--- src/rtl/prio_encoder_rr.sv ---
// Registered priority encoder with a valid/ready handshake on both sides.
// MODE=0 picks the highest set request; MODE=1 rotates priority with a pointer.
module prio_encoder_rr #(
    parameter int unsigned WIDTH = 8,
    parameter int unsigned MODE  = 0,
    localparam int unsigned IW   = (WIDTH > 2) ? $clog2(WIDTH) : 1
) (
    input  logic             clk,
    input  logic             rst_n,
    input  logic [WIDTH-1:0] req,
    input  logic             in_valid,
    output logic             in_ready,
    output logic [IW-1:0]    idx,
    output logic             any,
    output logic             multi,
    output logic             out_valid,
    input  logic             out_ready
);

    logic [IW-1:0] r_ptr;
    logic [IW-1:0] r_idx;
    logic          r_any;
    logic          r_multi;
    logic          r_out_valid;

    logic          w_xfer_in;
    logic          w_any;
    logic          w_multi;
    logic [IW-1:0] w_fix_idx;
    logic [IW-1:0] w_rr_hi_idx;
    logic          w_rr_hi_found;
    logic [IW-1:0] w_rr_lo_idx;
    logic [IW-1:0] w_idx;
    logic [IW-1:0] w_ptr_nxt;

    assign in_ready  = !r_out_valid || out_ready;
    assign w_xfer_in = in_valid && in_ready;

    // Clearing the lowest set bit leaves something only if two or more were set.
    assign w_any   = |req;
    assign w_multi = (req & (req - WIDTH'(1))) != '0;

    // Fixed priority: the last set bit seen in an ascending scan is the highest.
    always_comb begin
        w_fix_idx = '0;
        for (int i = 0; i < WIDTH; i++) begin
            if (req[i]) begin
                w_fix_idx = IW'(i);
            end
        end
    end

    // Round robin: lowest set bit at or above ptr, else wrap to lowest set bit overall.
    always_comb begin
        w_rr_hi_idx   = '0;
        w_rr_hi_found = 1'b0;
        w_rr_lo_idx   = '0;
        for (int i = WIDTH - 1; i >= 0; i--) begin
            if (req[i]) begin
                w_rr_lo_idx = IW'(i);
                if (IW'(i) >= r_ptr) begin
                    w_rr_hi_idx   = IW'(i);
                    w_rr_hi_found = 1'b1;
                end
            end
        end
    end

    always_comb begin
        w_idx = '0;
        if (w_any) begin
            if (MODE == 1) begin
                w_idx = w_rr_hi_found ? w_rr_hi_idx : w_rr_lo_idx;
            end else begin
                w_idx = w_fix_idx;
            end
        end
    end

    // Explicit wrap keeps ptr inside 0..WIDTH-1 for non-power-of-2 widths.
    assign w_ptr_nxt = (w_idx == IW'(WIDTH - 1)) ? '0 : w_idx + IW'(1);

    always_ff @(posedge clk or negedge rst_n) begin
        if (!rst_n) begin
            r_ptr <= '0;
        end else if ((MODE == 1) && w_xfer_in && w_any) begin
            r_ptr <= w_ptr_nxt;
        end
    end

    always_ff @(posedge clk or negedge rst_n) begin
        if (!rst_n) begin
            r_out_valid <= 1'b0;
            r_idx       <= '0;
            r_any       <= 1'b0;
            r_multi     <= 1'b0;
        end else if (w_xfer_in) begin
            r_out_valid <= 1'b1;
            r_idx       <= w_idx;
            r_any       <= w_any;
            r_multi     <= w_multi;
        end else if (out_ready) begin
            r_out_valid <= 1'b0;
        end
    end

    assign idx       = r_idx;
    assign any       = r_any;
    assign multi     = r_multi;
    assign out_valid = r_out_valid;

endmodule

--- config.mk ---
export PLATFORM = ihp-sg13g2
export DESIGN_NAME = prio_encoder_rr
export DESIGN_NICKNAME = d
export VERILOG_FILES = /design/src/rtl/prio_encoder_rr.sv
export SDC_FILE = /design/constraint.sdc
export NUM_CORES = 1
export LEC_CHECK = 0
export BUFFER_PORTS_ARGS = -buffer_cell sg13g2_buf_4
export CORE_AREA = 20 20 83 86
export CTS_BUF_LIST = sg13g2_buf_8
export CTS_CLUSTER_SIZE = 5
export DETAILED_ROUTE_END_ITERATION = 10
export DIE_AREA = 0 0 103 106
export PLACE_DENSITY = 0.3
export SLEW_MARGIN = 20
export SYNTH_ARGS = -nofsm -noshare
export SYNTH_HDL_FRONTEND = slang
export SYNTH_SLANG_ARGS = --single-unit
--- constraint.sdc ---
create_clock -name clk -period 0.89 [get_ports clk]
set_input_delay 0 -clock clk [delete_from_list [all_inputs] [get_ports clk]]
set_output_delay 0 -clock clk [all_outputs]
set_load 0.05 [all_outputs]
==> flow_summary_export.csv, run 1 <==
group,metric,value,unit
global_route,overflow,0,
drt,drc,0,
floorplan,core.rowCount,16,
sta,hold_viol_final,0,
finish,n_fill_cell,266,
sta,report.final.setup_viol,0,
sta,slew_headroom,0.947,
drt,drtIter0Drc,24,
finish,final_common_cell,"buf_4",
floorplan,die_x,103,um
placement,hpwl,1390,um
power_and_ir_drop,p_leak,180,nW
global_route,grtUsageTotal,0.0231,
finish,area_growth,55.2,%
clock_network,clk_pin_slew,0.02,ns
sta,fin_ws,0.184,ns
critical_path,r2r_slack,0.18,ns
power_and_ir_drop,ir_drop,4.06,mV
run_status,run_status,"completed",
critical_path,worst-path-stages,5,
floorplan,die_area,10900,sq um
critical_path,r2r_cells,5,
finish,utilization,0.263,
run,cap_viol_max_count,0,
clock_network,cts_root_buffer,"buf_8",
sta,clock_skew,0.00147,ns
clock_network,clockBufferDepth,2,
drt,wl_metal2,842,um
critical_path,cp-endpoint,"multi",
global_route,antenna_found_initial,0,
sta,report.final.slew_viol_count,0,
critical_path,path_max_fanout,3,
floorplan,dieHeight,106,um
drt,drt_first_pass_iters,3,
yosys,synth_comb_area_leader,"simple AND/OR/NAND/NOR gates",
yosys,synth_xor_area_frac,0,
finish,final_area,994,sq um
critical_path,cp-start-kind,"register",
critical_path,rr_endpoint,"multi",
clock_network,cts_setup_buffers,0,
critical_path,crit_start,"out_valid",
critical_path,max_stage_delay,0.18,ns
yosys,yosysWarnings,1,
finish,drive_gt1_frac,0.358,
global_route,grt_max_degree,9,
clock_network,postCtsHoldBufs,0,
yosys,synth_area_leaders,"dfrbpq_1, o21ai_1, a21oi_1",
sta,period_needed,0.706,ns
critical_path,path_class,"register to register",
yosys,synth.avg_cell_area,14.9,sq um
floorplan,io_pins,19,
drt,avgRoutedWirePerCell,24.6,um
finish,fin_nets,80,
floorplan,core_area,3770,sq um
critical_path,critPathSlowestCell,"dfrbpq_2",
placement,gp_congestion,0.489,
placement,dpl-instance-area,918,sq um
critical_path,r2r-start,"out_valid",
critical_path,worstPathArrival,0.70,ns
drt,wirelength,1650,um
sta,tns,0,ns
critical_path,critPathBufInv,1,
critical_path,end_kind,"register",
yosys,syn-instance-count,43,
yosys,synth-simple-area-share,0.300,
hold_path,min_path_type,"input port to register",
yosys,ys_ff_latch,6,
drt,ant_nets,0,
sta,drv_fanout,0,
yosys,synth-compound-area-share,0.198,
clock_network,clk_latency,0.12,ns
floorplan,nWellTaps,0,
floorplan,start_util,0.170,
drt,vias,366,
sta,grt_setup_unrepaired,"no",
yosys,ys_types,16,
global_route,grt_pass1_vias,420,
clock_network,numCtsBuffers,3,
drt,routed-wl-metal4,2,um
global_route,grt_pass1_wl,2640,um
sta,worst_pin_slew,0.132,ns
placement,dpl_worst_slack,0.126,ns
clock_network,cts-resized-gates,0,
yosys,syn_area,640,sq um
clock_network,clkSinkCount,6,
clock_network,cts_tree,"done",
critical_path,worstPathRequired,0.89,ns
finish,antennaDiodeCount,0,
yosys,synthesis.nets,55,
drt,routed_via_density,5.46,
yosys,ys_seq_area_frac,0.459,
power_and_ir_drop,p_per_area,895,nW/um^2
drt,route.metal3.wl,801,um
sta,period_share,0.793,
sta,max_freq,1420,MHz
critical_path,cp_cell_sequence,"nand2b_1 -> buf_1 -> and3_1 -> a22oi_1 -> o21ai_1",
clock_network,htreeDepth,1,
yosys,synth.top_cell.area_share,0.459,
sta,hold_ws,0.0521,ns
critical_path,crit_family,"flip-flops",
finish,mostFrequentLayoutCells,"buf_4, inv_1, nor2_1, o21ai_1, dfrbpq_1",
yosys,synth_mux_area_frac,0,
placement,portBuffers,18,
yosys,yosys.area.top_type,"dfrbpq_1",
[cell type report]
type	instances	area, sq um	area share
Timing Repair Buffer	20	276	0.277
Multi-Input combinational cell	32	319	0.321
Sequential cell	6	296	0.297
Clock buffer	3	70.8	0.0712
Clock inverter	1	5.44	0.00547
Inverter	5	27.2	0.0274
[per-stage QoR]
step	instances	power, mW
2_1_floorplan	43	0.473
3_3_place_gp	63	0.565
3_5_place_dp	63	0.562
4_1_cts	67	0.899
5_1_grt	67	0.926
6_report	67	0.890
[where the power goes]
part | switching (mW) | internal, mW
registers | 0.00901 | 0.381
clock network | 0.0833 | 0.250
logic | 0.0949 | 0.0715
[flip-flops by register name, summed over array words and instances, names as in the netlist]
signal and cells:
multi 1, any 1, idx 3, out_valid 1
[routing by layer]
metal / track usage / share of wire
Metal2: 0.0543 / 0.51
Metal3: 0.0402 / 0.49
Metal4: 0 / 0.0012
Metal5: 0 / 0
[synthesized netlist by cell type (all sizes together)]
cell type and number:
and3 1, nand2b 3, a21oi 4, inv 5, a22oi 3, nand2 2, or3 2, o21ai 5
nor2 5, nor4 3, dfrbpq 6, or4 2, a21o 1, and2 1
[how the worst min path moves through the flow]
stage,cells after the start,to,startpoint
6_report,2,out_valid,in_valid
5_1_grt,2,out_valid,in_valid
4_1_cts,2,out_valid,in_valid
3_5_place_dp,2,out_valid,in_valid
3_3_place_gp,2,out_valid,in_valid
2_1_floorplan,0,any,rst_n
[cell families after synthesis]
kind of cell / count (synthesis)
and+or+nand+nor: 19
AOI/OAI and AO/OA: 13
DFF: 6
buffers and inverters: 5
Power figures use the tool's default switching activity.
==> run 2, diff against run 1 <==
==> constraint.sdc (replaced) <==
create_clock -name clk -period 0.8 [get_ports clk]
set_input_delay 0 -clock clk [delete_from_list [all_inputs] [get_ports clk]]
set_output_delay 0 -clock clk [all_outputs]
set_load 0.05 [all_outputs]
==> flow_summary_export.csv, run 2 (synthesized netlist as in run 1, its figures left out) <==
group,metric,value,unit
clock_network,clk_latency,0.12,ns
finish,multiInputGateArea,319,sq um
finish,mostFrequentLayoutCells,"buf_4, inv_1, nor2_1, o21ai_1, dfrbpq_1",
drt,route.metal3.wl,853,um
floorplan,start_util,0.170,
sta,clock_skew,0.00197,ns
sta,drv_fanout,0,
finish,drive_gt1_frac,0.373,
finish,largest_register_ffs,3,
sta,hold_ws,0.0556,ns
sta,hold_viol_final,0,
clock_network,numCtsBuffers,3,
drt,drc,0,
placement,gp_congestion,0.489,
clock_network,clk_pin_slew,0.02,ns
sta,slew_headroom,0.949,
critical_path,end_kind,"register",
drt,ant_nets,0,
finish,utilization,0.268,
finish,antennaDiodeCount,0,
floorplan,dieHeight,106,um
power_and_ir_drop,p_per_area,986,nW/um^2
drt,drtIter0Drc,16,
placement,portBuffers,18,
clock_network,postCtsHoldBufs,0,
global_route,grt_pass1_wl,2510,um
clock_network,cts-resized-gates,0,
floorplan,die_x,103,um
drt,avgRoutedWirePerCell,24.7,um
floorplan,io_pins,19,
run,cap_viol_max_count,0,
critical_path,path_class,"register to register",
global_route,grt_max_degree,8,
sta,tns,0,ns
sta,grt_setup_unrepaired,"no",
clock_network,cts_setup_buffers,0,
critical_path,cp_cell_sequence,"nand2b_1 -> buf_1 -> and3_1 -> a22oi_1 -> o21ai_1",
clock_network,htreeDepth,1,
sta,period_needed,0.704,ns
placement,dpl_worst_slack,0.0326,ns
global_route,grtUsageTotal,0.0222,
floorplan,nWellTaps,0,
drt,wirelength,1650,um
critical_path,worstPathRequired,0.80,ns
finish,register_area,296,sq um
run_status,run_status,"completed",
clock_network,cts_tree,"done",
finish,n_fill_cell,274,
global_route,grt_pass1_vias,393,
critical_path,path_max_fanout,3,
critical_path,cp-start-kind,"register",
hold_path,min_path_type,"input port to register",
clock_network,clockBufferDepth,2,
finish,final_common_cell,"buf_4",
placement,hpwl,1410,um
floorplan,core.rowCount,16,
drt,routed_via_density,5.52,
critical_path,max_stage_delay,0.18,ns
power_and_ir_drop,ir_drop,2.13,mV
floorplan,die_area,10900,sq um
drt,vias,370,
placement,dp.cells,63,
sta,max_freq,1420,MHz
global_route,antenna_found_initial,0,
power_and_ir_drop,p_leak,177,nW
clock_network,clkSinkCount,6,
sta,worst_pin_slew,0.128,ns
sta,period_share,0.880,
critical_path,worstPathArrival,0.70,ns
sta,fin_ws,0.0964,ns
clock_network,cts_root_buffer,"buf_8",
finish,area_growth,57.8,%
sta,report.final.slew_viol_count,0,
drt,wl_metal2,801,um
critical_path,critPathSlowestCell,"dfrbpq_2",
floorplan,core_area,3770,sq um
finish,layout.cells.non_filler,67,
global_route,overflow,0,
sta,report.final.setup_viol,0,
finish,fin_nets,80,
drt,routed-wl-metal4,0,um
drt,drt_first_pass_iters,2,
[run 2: changes by cell type in the layout (fill, tap and decap cells not counted)]
cell | previous run | this run
buf_1 | 2 | 1
buf_8 | 3 | 4
[run 2: per-layer routing]
metal / up-vias / global-route usage / part of all wire
Metal5: - / 0 / 0
Metal4: 0 / 0 / 0
Metal3: 0 / 0.0379 / 0.52
Metal2: 159 / 0.0529 / 0.48
Metal1: 211 / - / -
[run 2: power breakdown]
group          internal, mW  total (mW)  switching, mW
Sequential            0.424       0.433        0.00957
Clock                 0.278       0.371         0.0927
Combinational        0.0847       0.192          0.108
[run 2: metrics by stage]
step,instance area (sq um),power [mW]
2_1_floorplan,642,0.526
3_3_place_gp,934,0.634
3_5_place_dp,934,0.632
4_1_cts,1010,1.01
5_1_grt,1010,1.03
6_report,1010,0.997
[run 2: cell type report]
class                           instances  area share
Inverter                                5      0.0269
Clock inverter                          1     0.00539
Multi-Input combinational cell         32       0.316
Clock buffer                            3      0.0700
Sequential cell                         6       0.293
Timing Repair Buffer                   20       0.289
[run 2: worst max-delay path: cells and delay by family (launching register included)]
kind | cells | cell delay [ns]
AOI/OAI and AO/OA | 2 | 0.12
DFF | 1 | 0.18
and+or+nand+nor | 2 | 0.17
buffers and inverters | 1 | 0.11
[run 2: path summary, 6_finish.rpt]
| path | start | slack (ns) | depth (start not counted) | to |
|---|---|---|---|---|
| setup / recovery | out_valid | 0.1 | 5 | multi |
| hold / removal | in_valid | 0.06 | 2 | out_valid |
| setup reg to reg | out_valid | 0.1 | 5 | multi |
| hold reg to reg | idx[2] | 0.29 | 2 | idx[2] |
| max in group asynchronous | rst_n | 0.69 | 1 | any |
| min in group asynchronous | rst_n | 0.09 | 1 | idx[1] |
==> run 3, diff against run 2 <==
--- a/config.mk
+++ b/config.mk
@@ -6,11 +6,11 @@
 export NUM_CORES = 1
 export LEC_CHECK = 0
 export BUFFER_PORTS_ARGS = -buffer_cell sg13g2_buf_4
-export CORE_AREA = 20 20 83 86
+export CORE_AREA = 25 25 88 91
 export CTS_BUF_LIST = sg13g2_buf_8
 export CTS_CLUSTER_SIZE = 5
 export DETAILED_ROUTE_END_ITERATION = 10
-export DIE_AREA = 0 0 103 106
+export DIE_AREA = 0 0 113 116
 export PLACE_DENSITY = 0.3
 export SLEW_MARGIN = 20
 export SYNTH_ARGS = -nofsm -noshare
==> constraint.sdc (replaced) <==
create_clock -name clk -period 0.9 [get_ports clk]
set_input_delay 0 -clock clk [delete_from_list [all_inputs] [get_ports clk]]
set_output_delay 0 -clock clk [all_outputs]
set_load 0.05 [all_outputs]
==> flow_summary_export.csv, run 3 (synthesized netlist as in run 1, its figures left out) <==
group,metric,value,unit
drt,vias,379,
critical_path,cp_cell_sequence,"nand2b_1 -> nand2_2 -> buf_1 -> a21o_1",
sta,hold_ws,0.0530,ns
floorplan,core.rowCount,17,
hold_path,min_path_type,"input port to register",
clock_network,cts_setup_buffers,0,
finish,final_area,994,sq um
sta,grt_setup_unrepaired,"no",
sta,tns,0,ns
floorplan,dieHeight,116,um
clock_network,cts-resized-gates,0,
power_and_ir_drop,power,0.881,mW
clock_network,clockBufferDepth,2,
finish,drive_gt1_frac,0.358,
critical_path,cp-start-kind,"register",
global_route,grt_pass1_vias,412,
sta,worst_pin_slew,0.134,ns
placement,portBuffers,18,
drt,routed_via_density,5.66,
drt,avgRoutedWirePerCell,26.6,um
placement,gp_congestion,0.502,
drt,drtIter0Drc,18,
critical_path,critPathSlowestCell,"dfrbpq_2",
finish,largest_register_ffs,3,
critical_path,worstPathArrival,0.71,ns
drt,drc,0,
power_and_ir_drop,p_per_area,886,nW/um^2
sta,period_share,0.788,
clock_network,cts_tree,"done",
critical_path,max_stage_delay,0.18,ns
finish,fin_nets,80,
placement,dpl-instance-area,918,sq um
global_route,grt_pass1_wl,2740,um
clock_network,clk_pin_slew,0.02,ns
global_route,grt_max_degree,8,
drt,ant_nets,0,
critical_path,path_max_fanout,7,
finish,n_fill_cell,284,
clock_network,clkSinkCount,6,
clock_network,postCtsHoldBufs,0,
drt,wirelength,1780,um
run_status,run_status,"completed",
floorplan,core_area,4010,sq um
sta,drv_fanout,0,
finish,final_common_cell,"buf_4",
critical_path,end_kind,"register",
finish,utilization,0.248,
clock_network,clk_latency,0.12,ns
sta,hold_viol_final,0,
placement,hpwl,1540,um
critical_path,critPathBufInv,1,
clock_network,cts_root_buffer,"buf_8",
floorplan,die_x,113,um
clock_network,numCtsBuffers,3,
finish,multiInputGateArea,319,sq um
sta,clock_skew,0.00121,ns
sta,period_needed,0.709,ns
finish,area_growth,55.2,%
sta,report.final.slew_viol_count,0,
critical_path,crit_family,"flip-flops",
power_and_ir_drop,ir_drop,12.9,mV
global_route,antenna_found_initial,0,
sta,report.final.setup_viol,0,
finish,register_area,296,sq um
critical_path,path_class,"register to register",
floorplan,io_pins,19,
floorplan,nWellTaps,0,
global_route,overflow,0,
global_route,grtUsageTotal,0.0201,
sta,max_freq,1410,MHz
clock_network,htreeDepth,1,
drt,drt_first_pass_iters,2,
power_and_ir_drop,p_leak,195,nW
critical_path,worstPathRequired,0.90,ns
run,cap_viol_max_count,0,
floorplan,die_area,13100,sq um
sta,slew_headroom,0.946,
floorplan,start_util,0.160,
finish,antennaDiodeCount,0,
finish,mostFrequentLayoutCells,"buf_4, inv_1, nor2_1, o21ai_1, dfrbpq_1",
==> run 3: cell count changes in the layout (fill, tap and decap cells not counted) <==
cell / change
buf_1: +1
buf_8: -1
==> run 3: cell type report <==
cell class	instances	area share
inverter	5	0.0274
clock inverter	1	0.00547
clock buffer	3	0.0712
sequential	6	0.297
timing repair buffer	20	0.277
multi-input combinational	32	0.321
==> run 3: path summary, 6_finish.rpt <==
check	from	endpoint	slack [ns]	cells past startpoint
worst max register to register	out_valid	idx[1]	0.19	4
worst min-delay path	in_valid	out_valid	0.05	2
min in group asynchronous	rst_n	idx[1]	0.09	1
max in group asynchronous	rst_n	multi	0.79	1
worst max-delay path	out_valid	idx[1]	0.19	4
worst min register to register	idx[2]	idx[2]	0.29	2
==> run 3: metal layers <==
metal / part of all wire / track usage / wire length (um)
Metal5: 0 / 0 / 0
Metal4: 0 / 0 / 0
Metal3: 0.56 / 0.0403 / 1000
Metal2: 0.44 / 0.0397 / 781
==> run 3: worst reg2reg max path, stage delays in order, from the launching register on <==
cell and delay [ns]:
dfrbpq_2 0.18, nand2b_1 0.06, nand2_2 0.12, buf_1 0.12
a21o_1 0.12
==> run 3: per-stage QoR <==
step	instances	setup slack [ns]
2_1_floorplan	43	-0.116
3_3_place_gp	63	0.143
3_5_place_dp	63	0.129
4_1_cts	67	0.187
5_1_grt	67	0.125
6_report	67	0.191
==> run 3: power breakdown <==
group,internal [mW],total (mW),switching [mW]
Combinational,0.0707,0.167,0.0958
Sequential,0.377,0.386,0.00965
Clock,0.247,0.328,0.0807
Total,0.695,0.881,0.186
